--- src/rtl/mac_pkg.sv ---
// Constants and types shared by the MAC subsystem stages (align, group accumulate, normalise).
package mac_pkg;

    localparam int PP_W  = 15;
    localparam int EXP_W = 6;
    localparam int QF_W  = 5;
    localparam int CNT_W = 4;

    typedef enum logic {
        ST_IDLE,
        ST_ACC
    } acc_state_e;

endpackage

--- src/rtl/pp_acc_add.sv ---
// Signed accumulator adder: ACC_W accumulator plus sign-extended PP_W partial product.
// With PP_GROUP_ACCUM_SAT_EN defined the result clamps and ovf_o flags the clamp.
module pp_acc_add
    import mac_pkg::*;
#(
    parameter int ACC_W = 19
) (
    input  logic [ACC_W-1:0] acc_i,
    input  logic [PP_W-1:0]  pp_i,
    output logic [ACC_W-1:0] sum_o,
    output logic             ovf_o
);

    logic [ACC_W-1:0] pp_ext;

    assign pp_ext = ACC_W'($signed(pp_i));

`ifdef PP_GROUP_ACCUM_SAT_EN
    logic [ACC_W:0] wide;

    // One guard bit: the top two bits disagree exactly when the true sum leaves the ACC_W range.
    assign wide  = {acc_i[ACC_W-1], acc_i} + {pp_ext[ACC_W-1], pp_ext};
    assign ovf_o = wide[ACC_W] ^ wide[ACC_W-1];

    always_comb begin
        sum_o = wide[ACC_W-1:0];
        if (ovf_o) begin
            sum_o = wide[ACC_W] ? {1'b1, {(ACC_W-1){1'b0}}} : {1'b0, {(ACC_W-1){1'b1}}};
        end
    end
`else
    assign sum_o = acc_i + pp_ext;
    assign ovf_o = 1'b0;
`endif

endmodule

--- src/rtl/pp_group_accum.sv ---
// Sums GROUP aligned partial products into one signed result with the group's max_exp / Q_frac.
// Optional saturating arithmetic is enabled by defining PP_GROUP_ACCUM_SAT_EN.
module pp_group_accum
    import mac_pkg::*;
#(
    parameter int GROUP = 9,
    parameter int ACC_W = 19
) (
    input  logic             i_clk,
    input  logic             i_rst_n,
    input  logic             i_valid,
    input  logic [PP_W-1:0]  align_pp,
    input  logic [EXP_W-1:0] i_max_exp,
    input  logic [QF_W-1:0]  i_Q_frac,
    input  logic             i_flush,
    output logic             o_valid,
    output logic [ACC_W-1:0] o_sum,
    output logic [EXP_W-1:0] o_max_exp,
    output logic [QF_W-1:0]  o_Q_frac,
    output logic             o_err,
    output logic [CNT_W-1:0] o_cnt
);

    acc_state_e       state_q, state_d;
    logic [CNT_W-1:0] cnt_q, cnt_d;
    logic [ACC_W-1:0] acc_q, acc_d;
    logic [EXP_W-1:0] exp_q, exp_d;
    logic [QF_W-1:0]  qf_q, qf_d;
    logic [ACC_W-1:0] sum_q, sum_d;
    logic [EXP_W-1:0] oexp_q, oexp_d;
    logic [QF_W-1:0]  oqf_q, oqf_d;
    logic             valid_q, valid_d;
    logic             err_q, err_d;

    logic             base_zero;
    logic             beat_last;
    logic             mismatch;
    logic [ACC_W-1:0] acc_base;
    logic [ACC_W-1:0] add_sum;
    logic             add_ovf;

    // NOTE: sequential state uses non-blocking assignments so every register samples pre-edge values.
    always_ff @(posedge i_clk or negedge i_rst_n) begin
        if (!i_rst_n) begin
            state_q <= ST_IDLE;
        end else begin
            state_q <= state_d;
        end
    end

    // NOTE: every combinational output gets a default first, so no path can infer a latch.
    always_comb begin
        state_d = state_q;
        if (i_flush) begin
            state_d = (i_valid && GROUP > 1) ? ST_ACC : ST_IDLE;
        end else if (i_valid) begin
            state_d = beat_last ? ST_IDLE : ST_ACC;
        end
    end

    // A flushed or idle cycle starts from an empty group, so the adder sees zero.
    always_comb begin
        base_zero = i_flush || (state_q == ST_IDLE);
        beat_last = 1'b0;
        mismatch  = 1'b0;
        if (i_valid && !i_flush) begin
            beat_last = base_zero ? (GROUP == 1) : (cnt_q == CNT_W'(GROUP - 1));
        end
        if (i_valid && !base_zero) begin
            mismatch = (i_max_exp != exp_q) || (i_Q_frac != qf_q);
        end
    end

    assign acc_base = base_zero ? '0 : acc_q;

    pp_acc_add #(
        .ACC_W (ACC_W)
    ) u_add (
        .acc_i (acc_base),
        .pp_i  (align_pp),
        .sum_o (add_sum),
        .ovf_o (add_ovf)
    );

    always_comb begin
        cnt_d   = cnt_q;
        acc_d   = acc_q;
        exp_d   = exp_q;
        qf_d    = qf_q;
        sum_d   = sum_q;
        oexp_d  = oexp_q;
        oqf_d   = oqf_q;
        valid_d = beat_last;
        err_d   = err_q | mismatch | (i_valid & add_ovf);

        if (i_flush) begin
            cnt_d = (i_valid && GROUP > 1) ? CNT_W'(1) : '0;
        end else if (i_valid) begin
            cnt_d = beat_last ? '0 : cnt_q + CNT_W'(1);
        end

        if (i_valid || i_flush) begin
            acc_d = (state_d == ST_ACC) ? add_sum : '0;
        end

        if (i_valid && base_zero) begin
            exp_d = i_max_exp;
            qf_d  = i_Q_frac;
        end

        // A single-beat group has no latched metadata yet, so it comes straight from the inputs.
        if (beat_last) begin
            sum_d  = add_sum;
            oexp_d = base_zero ? i_max_exp : exp_q;
            oqf_d  = base_zero ? i_Q_frac  : qf_q;
        end
    end

    always_ff @(posedge i_clk or negedge i_rst_n) begin
        if (!i_rst_n) begin
            cnt_q   <= '0;
            acc_q   <= '0;
            exp_q   <= '0;
            qf_q    <= '0;
            sum_q   <= '0;
            oexp_q  <= '0;
            oqf_q   <= '0;
            valid_q <= 1'b0;
            err_q   <= 1'b0;
        end else begin
            cnt_q   <= cnt_d;
            acc_q   <= acc_d;
            exp_q   <= exp_d;
            qf_q    <= qf_d;
            sum_q   <= sum_d;
            oexp_q  <= oexp_d;
            oqf_q   <= oqf_d;
            valid_q <= valid_d;
            err_q   <= err_d;
        end
    end

    assign o_valid   = valid_q;
    assign o_sum     = sum_q;
    assign o_max_exp = oexp_q;
    assign o_Q_frac  = oqf_q;
    assign o_err     = err_q;
    assign o_cnt     = cnt_q;

endmodule

--- config.mk ---
export PLATFORM = ihp-sg13g2
export DESIGN_NAME = pp_group_accum
export DESIGN_NICKNAME = d
export VERILOG_FILES = /design/src/rtl/mac_pkg.sv /design/src/rtl/pp_acc_add.sv /design/src/rtl/pp_group_accum.sv
export SDC_FILE = /design/constraint.sdc
export NUM_CORES = 1
export LEC_CHECK = 0
export CAP_MARGIN = 0
export CORE_UTILIZATION = 35
export CTS_CLUSTER_SIZE = 8
export DETAILED_ROUTE_END_ITERATION = 8
export DONT_BUFFER_PORTS = 1
export GPL_ROUTABILITY_DRIVEN = 0
export GPL_TIMING_DRIVEN = 0
export SLEW_MARGIN = 20
export SYNTH_ARGS = -nofsm -noshare
export SYNTH_HDL_FRONTEND = slang
export SYNTH_SLANG_ARGS = --single-unit
--- constraint.sdc ---
create_clock -name i_clk -period 1.8 [get_ports i_clk]
set_input_delay 0.18 -clock i_clk [delete_from_list [all_inputs] [get_ports i_clk]]
set_output_delay 0.18 -clock i_clk [all_outputs]
set_load 0.01 [all_outputs]
Word level (Yosys, flattened, before mapping)
Index checks and enable logic that the tools add are counted.
- bits in registers: 67
- bits of input ports: 30
- output and inout bits: 36
- add/sub/neg operators: 2
- eq/ne operators: 3
- mux-type cells: 15
- bitwise gates (word level): 2
- reduce and logical (&&, ||, !) cells: 9
- operators by type and width (cell ; number):
    two-way mux 19 bit ; 2
    adder 19 bit ; 1
    two-way mux 4 bit ; 3
    two-way mux 1 bit ; 8
    two-way mux 6 bit ; 1
    != test 6 bit ; 1
    two-way mux 5 bit ; 1
    != test 5 bit ; 1
    adder 4 x 1 -> 4 bit, second input constant ; 1
    equality test 4 bit, second input constant ; 1
    logical AND 1 bit ; 3
    logical OR 1 bit ; 3
    zero test 1 bit ; 2
    nonzero test 2 bit ; 1
    inverter 1 bit ; 1
    OR 1 bit ; 1

Logic depth before layout (Yosys ltp)
Gate-level depths: netlist of the first run.
- word-level depth: 8
- gate-level depth with buffers: 12
- mapped depth without buffers: 9

Hierarchy
A second synthesis of the first run with hierarchy kept.
- cells, all modules: 391
- area total of the unflattened synthesis: 6947.0 um^2
- modules (own cells, without submodules) (module ; instances ; cells an instance ; area an instance (um^2)):
    pp_group_accum ; 1 ; 253 ; 5490.3
    pp_acc_add ; 1 ; 138 ; 1456.7

Least setup slack after synthesis of the first run
No wires, ideal clock.
- path kind: register -> register
- start: reg acc_q[1]
- end: reg sum_q[15], in the netlist o_sum[15]
- setup time: 122 ps
- arrival: 1461 ps
- setup slack: 217 ps
- stages on the path, launching flop included: 12
- path buffers: 2
- period minus slack after synthesis: 1583 ps
- cells stage by stage: dfrbpq_1 -> buf_16 -> a22oi_1 -> o21ai_1 -> nor2b_2 -> buf_8 -> nand4_1 -> a21o_2 -> and4_1 -> a221oi_1 -> xnor2_1 -> o21ai_1
- longest elaborated chain between the ends: 2
- ends and longest elaborated chain (item ; line ; RTL):
    start, declared ; pp_group_accum.sv:26 ; logic [ACC_W-1:0] acc_q, acc_d;
    start signal, assigned ; pp_group_accum.sv:122 ; acc_q <= '0;
    start signal, assigned ; pp_group_accum.sv:132 ; acc_q <= acc_d;
    two-way mux 19 bit ; pp_group_accum.sv:74 ; assign acc_base = base_zero ? '0 : acc_q;
    adder 19 bit ; pp_acc_add.sv:32 ; assign sum_o = acc_i + pp_ext;
    end signal, assigned ; pp_group_accum.sv:135 ; sum_q <= sum_d;
    end, declared ; pp_group_accum.sv:29 ; logic [ACC_W-1:0] sum_q, sum_d;
Every way passes these cells.
A chain may end at the register's enable or synchronous reset.

Final worst setup path of the first run
- start: reg state_q
- end: reg sum_q[15], in the netlist o_sum[15]
- longest elaborated chain between the ends: 4
- elaborated cells on any way between the ends: 6
- those cells by class: add/sub (1); mux (3); bitwise (1); reduce/logical (1)
- ends and longest elaborated chain (item ; line ; RTL):
    start, declared ; pp_group_accum.sv:24 ; acc_state_e state_q, state_d;
    start signal, assigned ; pp_group_accum.sv:47 ; state_q <= state_d;
    inverter 1 bit (*) ; pp_group_accum.sv:63 ; base_zero = i_flush || (state_q == ST_IDLE);
    logical OR 1 bit (*) ; pp_group_accum.sv:63 ;
    two-way mux 19 bit / two-way mux 1 bit (equally long branches) ; pp_group_accum.sv:74, pp_group_accum.sv:67 ;
    adder 19 bit / two-way mux 1 bit (equally long branches) ; pp_acc_add.sv:32, pp_group_accum.sv:66 ;
Every way passes the cells marked *; elsewhere a longest branch is shown, timed or not.

==> metrics.yaml, run 1 <==
grt_start_max_net_pins: 68
clock_sinks: 67
synth_area_leaders: "dfrbpq_1, o21ai_1, mux2_1, xnor2_1, nand2_1"
via_per_inst: 6.58
ys.warnings.count: 1
worstPathRequired_ns: 1.96
dr_total_vias: 4495
yosys.area.top_type: "dfrbpq_1"
cts_tree: "done"
min_period_ns: 1.76
drt-metal2-wl_mm: 10.0
stdcell_count: 683
drive_above_1_share_pct: 13.8
track_usage_pct: 7.22
drt_iter0_markers: 456
reg2reg_depth: 13
dr.pass1.iters: 5
timing.rr.start: "state_q$_DFF_PN0_"
ys_dominant_reg_cell: "dfrbpq_1"
crit_chain: "nor2b_2, buf_2, nand4_1, nand3_1, buf_4, nand4_1, buf_4, a21o_2, and4_1, a221oi_1, buf_2, xnor2_1, o21ai_1"
outcome: "finished, violations left"
route.detailed.wl_per_inst_um: 28.9
setup_viol_count_final: 0
grt_pass1_vias: 4391
synthesis.nets: 612
ir_drop_uv: 12400
diodes: 0
max_freq_mhz: 569
ant_nets: 0
antenna_found_initial: 0
cts_root_buffer: "buf_8"
die_y_um: 193
syn_to_final_growth_pct: 19.1
fin_skew_ns: 0.0130
nWellTaps: 0
hold_class: "input pin to async pin"
leakage_nw: 941
insertion_delay_ns: 0.30
rows: 41
h-tree-depth: 4
grt_pass1_wl_mm: 30.3
drc_errors: 0
num-nets-final: 702
synth_common_cells: "o21ai_1, dfrbpq_1, nand2_1"
end_kind: "flop"
overflow: 0
dp_hpwl_mm: 14.7
core-area_um2: 24300
maxCapViolCount: 0
tightestPinTransition_ns: 0.258
cpMaxStageDelayCell: "dfrbpq_2"
violations: "negative hold slack, max-fanout violations"
power_density_nw_per_um2: 494
fin_crit_sh_pct: 97.6
final_util_pct: 42.6
slowest_delay_ns: 0.19
ios: 66
initial_core_util_pct: 35.8
ys_ff_latch: 67
cts_max_path_buffers: 2
arrival_ns: 1.92
regToRegSetupSlack_ns: 0.04
io_buffers: 0
worstSetupPathType: "flop to flop"
cts_buffers: 17
grt_setup_unrepaired: "true"
syn_inst: 582
start_kind: "flop"
hold_ws_ns: -0.0113
path_max_fanout: 5
dp.cells: 613
seq_area_frac_synth_pct: 37.7
syn_area_um2: 8700
hold_viol_final: 6
die_area_um2: 37100
metal3_wirelength_mm: 8.66
reg2reg_to: "o_sum[15]$_DFFE_PN0P_"
slew_violations: 0
routed_wl_mm: 19.7
synth_top_area_share_pct: 37.7
drv_fanout: 1
yosysUniqueCellTypes: 39
synth.avg_cell_area_um2: 14.9
cts.reportedPaths.clkPinSlew_ns: 0.03
route.metal4.wl_mm: 1.02
slew_headroom_pct: 89.7
die_x_um: 193
synth.most_common_cell: "o21ai_1"
report_power, final:
part | switching [mW] | internal (mW)
Sequential | 0.0841 | 2.18
Clock | 0.565 | 1.35
Combinational | 0.473 | 0.462
sequential cells by signal, indices dropped and copies added (netlist names):
register,flops
o_valid,1
o_sum,19
exp_q,6
state_q,1
acc_q,19
o_max_exp,6
o_Q_frac,5
qf_q,5
o_cnt,4
o_err,1
stage by stage:
| step | cell area (µm²) | hold WS [ns] | setup slack (ns) | TNS [ns] | total power [mW] |
|---|---|---|---|---|---|
| global placement | 8700 | 0.314 | -0.0344 | -0.0559 | 3.05 |
| global route | 10400 | 0.000527 | -0.105 | -0.580 | 5.33 |
| finish | 10400 | -0.0113 | 0.0425 | 0 | 5.12 |
| CTS | 9980 | 0.000674 | 0.0174 | 0 | 5.08 |
| detailed placement | 8920 | 0.314 | -0.651 | -12.63 | 3.11 |
| floorplan | 8700 | 0.277 | 0.217 | 0 | 2.92 |
critical path, delay by kind of cell (launching register included):
| kind | cells | cell delay [ns] |
|---|---|---|
| compound gates | 3 | 0.32 |
| flops | 1 | 0.19 |
| buf+inv | 4 | 0.47 |
| simple gates | 5 | 0.57 |
| xor+xnor | 1 | 0.07 |
final cells by class:
cell class	instances	area [µm²]
Fill cell	1493	14000
Inverter	25	138
Buffer	58	767
Clock buffer	17	749
Sequential cell	67	3290
Clock inverter	13	70.8
Multi-Input combinational cell	429	4570
Timing Repair Buffer	74	780
per-layer routing:
layer / track usage, % / part of all wire [%]
Metal2: 17.8 / 51
Metal5: 0 / 0.22
Metal3: 11.5 / 44
Metal4: 0.216 / 5.1
worst max-delay path by stage:
stage / startpoint / end / slack, ns / cells past startpoint
6_report: state_q$_DFF_PN0_ / o_sum[15]$_DFFE_PN0P_ / 0.04 / 13
5_1_grt: state_q$_DFF_PN0_ / o_sum[15]$_DFFE_PN0P_ / -0.10 / 13
4_1_cts: state_q$_DFF_PN0_ / o_sum[2]$_DFFE_PN0P_ / 0.02 / 12
3_5_place_dp: i_flush / o_sum[2]$_DFFE_PN0P_ / -0.65 / 14
3_3_place_gp: state_q$_DFF_PN0_ / o_sum[15]$_DFFE_PN0P_ / -0.03 / 10
2_1_floorplan: acc_q[1]$_DFFE_PN0P_ / o_sum[15]$_DFFE_PN0P_ / 0.22 / 11
kinds of logic after synthesis:
group / Yosys count / synth area share [%]
muxes: 29 / 6.07
buffers and inverters: 86 / 10.5
DFF: 67 / 37.7
AOI/OAI and AO/OA: 144 / 16.8
and+or+nand+nor: 209 / 21.0
xor gates and xnor gates: 47 / 7.84
timing repair:
action                                 4_1_cts  5_1_grt
pin swaps                                    4       33
setup endpoints to repair                   46       36
setup buffers                                7       25
gates resized for setup                     16       28
endpoints found under the hold margin        8        4
hold buffers                                 8        4
cells in the final DEF (no fill, tap or decap), types with 21 or more instances in the layout:
cell,instances
o21ai_1,72
buf_1,68
dfrbpq_1,64
nand2_1,54
inv_1,37
nor2_1,37
xnor2_1,28
mux2_1,28
a21oi_1,25
nand3_1,21
Power figures use the tool's default switching activity.
==> inputs of run 2 (changes only) <==
PLACE_DENSITY_LB_ADDON = 0.1   (was unset)
==> run 2 against run 1 <==
Compared with the run above:
- the run still ends with negative hold slack, max-fanout violations unresolved
- final cell count is 2.8% higher
- combinational power grew 3.4%
- count of clock-buffer cells in the layout did not move
- sequential power about the same
- die area unchanged
- worst hold slack gained 0.0023 ns
- clock power is essentially flat
- routed wire length rose by 7.7%
- sequential share of layout area shrank 0.20 points
- clock skew increased by 0.00092 ns
- fmax grew 0.22%
- core utilization grew 0.34 points
- critical path type unchanged
- largest cell class unchanged
- highest routed layer is now Metal4
==> metrics.yaml, run 2 (same netlist as run 1, synthesis figures left out) <==
tightestPinTransition_ns: 0.291  # +0.0327 ns
drive_above_1_share_pct: 13.7  # -0.088 points
ios: 66  # unchanged
max_freq_mhz: 570  # +0.22%
dp_hpwl_mm: 15.5  # +6.1%
nWellTaps: 0  # unchanged
die_x_um: 193  # unchanged
drt_iter0_markers: 302  # -34%
metal3_wirelength_mm: 9.57  # +10%
cts_root_buffer: "buf_8"
fin_crit_sh_pct: 97.4  # -0.21 points
route.detailed.wl_per_inst_um: 30.3  # +4.7%
combinationalPowerShare_pct: 18.7  # +0.4 points
worstPathRequired_ns: 1.96  # about the same
setup_viol_count_final: 0  # unchanged
path_max_fanout: 6  # +1
initial_core_util_pct: 35.8  # unchanged
io_buffers: 0  # unchanged
leakage_nw: 928  # -1.4%
final_util_pct: 42.9  # +0.34 points
worstSetupPathType: "flop to flop"
slew_violations: 0  # unchanged
cts_buffers: 17  # unchanged
hold_ws_ns: -0.00906  # +0.00227 ns
grt_pass1_wl_mm: 31.9  # +5.5%
maxCapViolCount: 0  # unchanged
cts_tree: "done"
grt_start_max_net_pins: 54  # -21%
drc_errors: 0  # unchanged
swShare_pct: 22.4  # +0.44 points
h-tree-depth: 4  # unchanged
dr_total_vias: 4449  # -1.0%
outcome: "finished, violations left"
ant_nets: 0  # unchanged
cts_max_path_buffers: 2  # unchanged
layout.cells.most_common: "buf_1"
power_density_nw_per_um2: 495  # +0.21%
die_area_um2: 37100  # unchanged
ir_drop_uv: 18500  # +49%
seqPwrFrac_pct: 44.0  # -0.3 points
start_kind: "flop"
core-area_um2: 24300  # unchanged
fill_cells: 1537  # +2.9%
power_frac_clock_pct: 37.3  # about the same
dr.pass1.iters: 4  # -1
route.metal4.wl_um: 953  # -6.1%
routed_wl_mm: 21.3  # +7.7%
min_period_ns: 1.75  # -0.00381 ns
num-nets-final: 721  # +2.7%
top_layer: "Metal4"
track_usage_pct: 7.76  # +0.54 points
diodes: 0  # unchanged
p_switching_mw: 1.16  # +3.0%
insertion_delay_ns: 0.30  # about the same
intPower_mw: 4.01  # +0.43%
antenna_found_initial: 0  # unchanged
die_y_um: 193  # unchanged
p_total_mw: 5.17  # +1.0%
arrival_ns: 1.91  # about the same
clock_sinks: 67  # unchanged
fin_skew_ns: 0.0139  # +0.000922 ns
violations: "negative hold slack, max-fanout violations"
layout_common_cells: "buf_1, o21ai_1, dfrbpq_1"
grt_pass1_vias: 4445  # +1.2%
rows: 41  # unchanged
hold_class: "input pin to async pin"
overflow: 0  # unchanged
via_per_inst: 6.34  # -3.7%
drt-metal2-wl_mm: 10.7  # +7.1%
hold_viol_final: 10  # +4
drv_fanout: 1  # unchanged
cts.reportedPaths.clkPinSlew_ns: 0.03  # about the same
grt_setup_unrepaired: "true"
syn_to_final_growth_pct: 20.1
end_kind: "flop"
slew_headroom_pct: 88.4  # -1.3 points
==> run 2: worst paths after layout <==
check / cells after the start / slack, ns / start / end
worst max-delay path: 13 / 0.05 / state_q$_DFF_PN0_ / o_sum[15]$_DFFE_PN0P_
worst min-delay path: 0 / -0.009 / i_rst_n / acc_q[13]$_DFFE_PN0P_
worst max register to register: 13 / 0.05 / state_q$_DFF_PN0_ / o_sum[15]$_DFFE_PN0P_
worst min register to register: 2 / 0.31 / acc_q[7]$_DFFE_PN0P_ / acc_q[7]$_DFFE_PN0P_
max in group asynchronous: 2 / 1.12 / i_rst_n / o_Q_frac[0]$_DFFE_PN0P_
min in group i_clk: 1 / 0.03 / i_max_exp[2] / exp_q[2]$_DFFE_PN0P_
==> run 2: metrics by stage <==
step / area (µm²) / worst slack (ns) / cells / setup TNS [ns]
after CTS: 10300 / -0.00286 / 689 / -0.00295
after floorplan: 8700 / 0.217 / 582 / 0
after global routing: 10400 / -0.0766 / 702 / -0.465
final: 10400 / 0.0463 / 702 / 0
after detailed placement: 8920 / -0.728 / 613 / -15.28
after global placement: 8700 / -0.106 / 582 / -0.732
==> run 2: power by group through the flow <==
stage,sequential (mW),clock [mW],combinational [mW]
floorplan,2.25,0,0.675
CTS,2.26,1.96,0.947
global placement,2.27,0,0.812
global route,2.29,2.03,1.07
finish,2.27,1.93,0.967
detailed placement,2.27,0,0.856
==> run 2: metal layers <==
layer,track usage [%],vias to the layer above
Metal5,0,-
Metal4,0.168,0
Metal3,12.6,127
Metal2,18.9,2058
Metal1,-,2264
==> run 2: cell type report <==
type | count | area [µm²] | share of cell area, %
Multi-Input combinational cell | 429 | 4560 | 43.7
Sequential cell | 67 | 3290 | 31.5
Inverter | 25 | 138 | 1.32
Timing Repair Buffer | 98 | 976 | 9.35
Clock inverter | 13 | 70.8 | 0.677
Clock buffer | 17 | 749 | 7.17
Buffer | 53 | 659 | 6.31
==> run 2: worst max-delay path, stage by stage, from the launching register on <==
cell and delay [ns]:
dfrbpq_2 0.19, buf_2 0.10, nand3b_1 0.17, buf_1 0.12, a221oi_1 0.15, a221oi_1 0.07
buf_4 0.11, nand3b_1 0.10, a21o_2 0.17, and4_1 0.09, a221oi_1 0.08, buf_2 0.12
xnor2_1 0.07, o21ai_1 0.09
==> run 2: what timing repair did <==
item,4_1_cts,5_1_grt
hold buffers,13,1
pin swaps,20,47
setup endpoints to repair,44,27
setup buffers,35,22
resized for setup,23,29
endpoints found under the hold margin,22,1
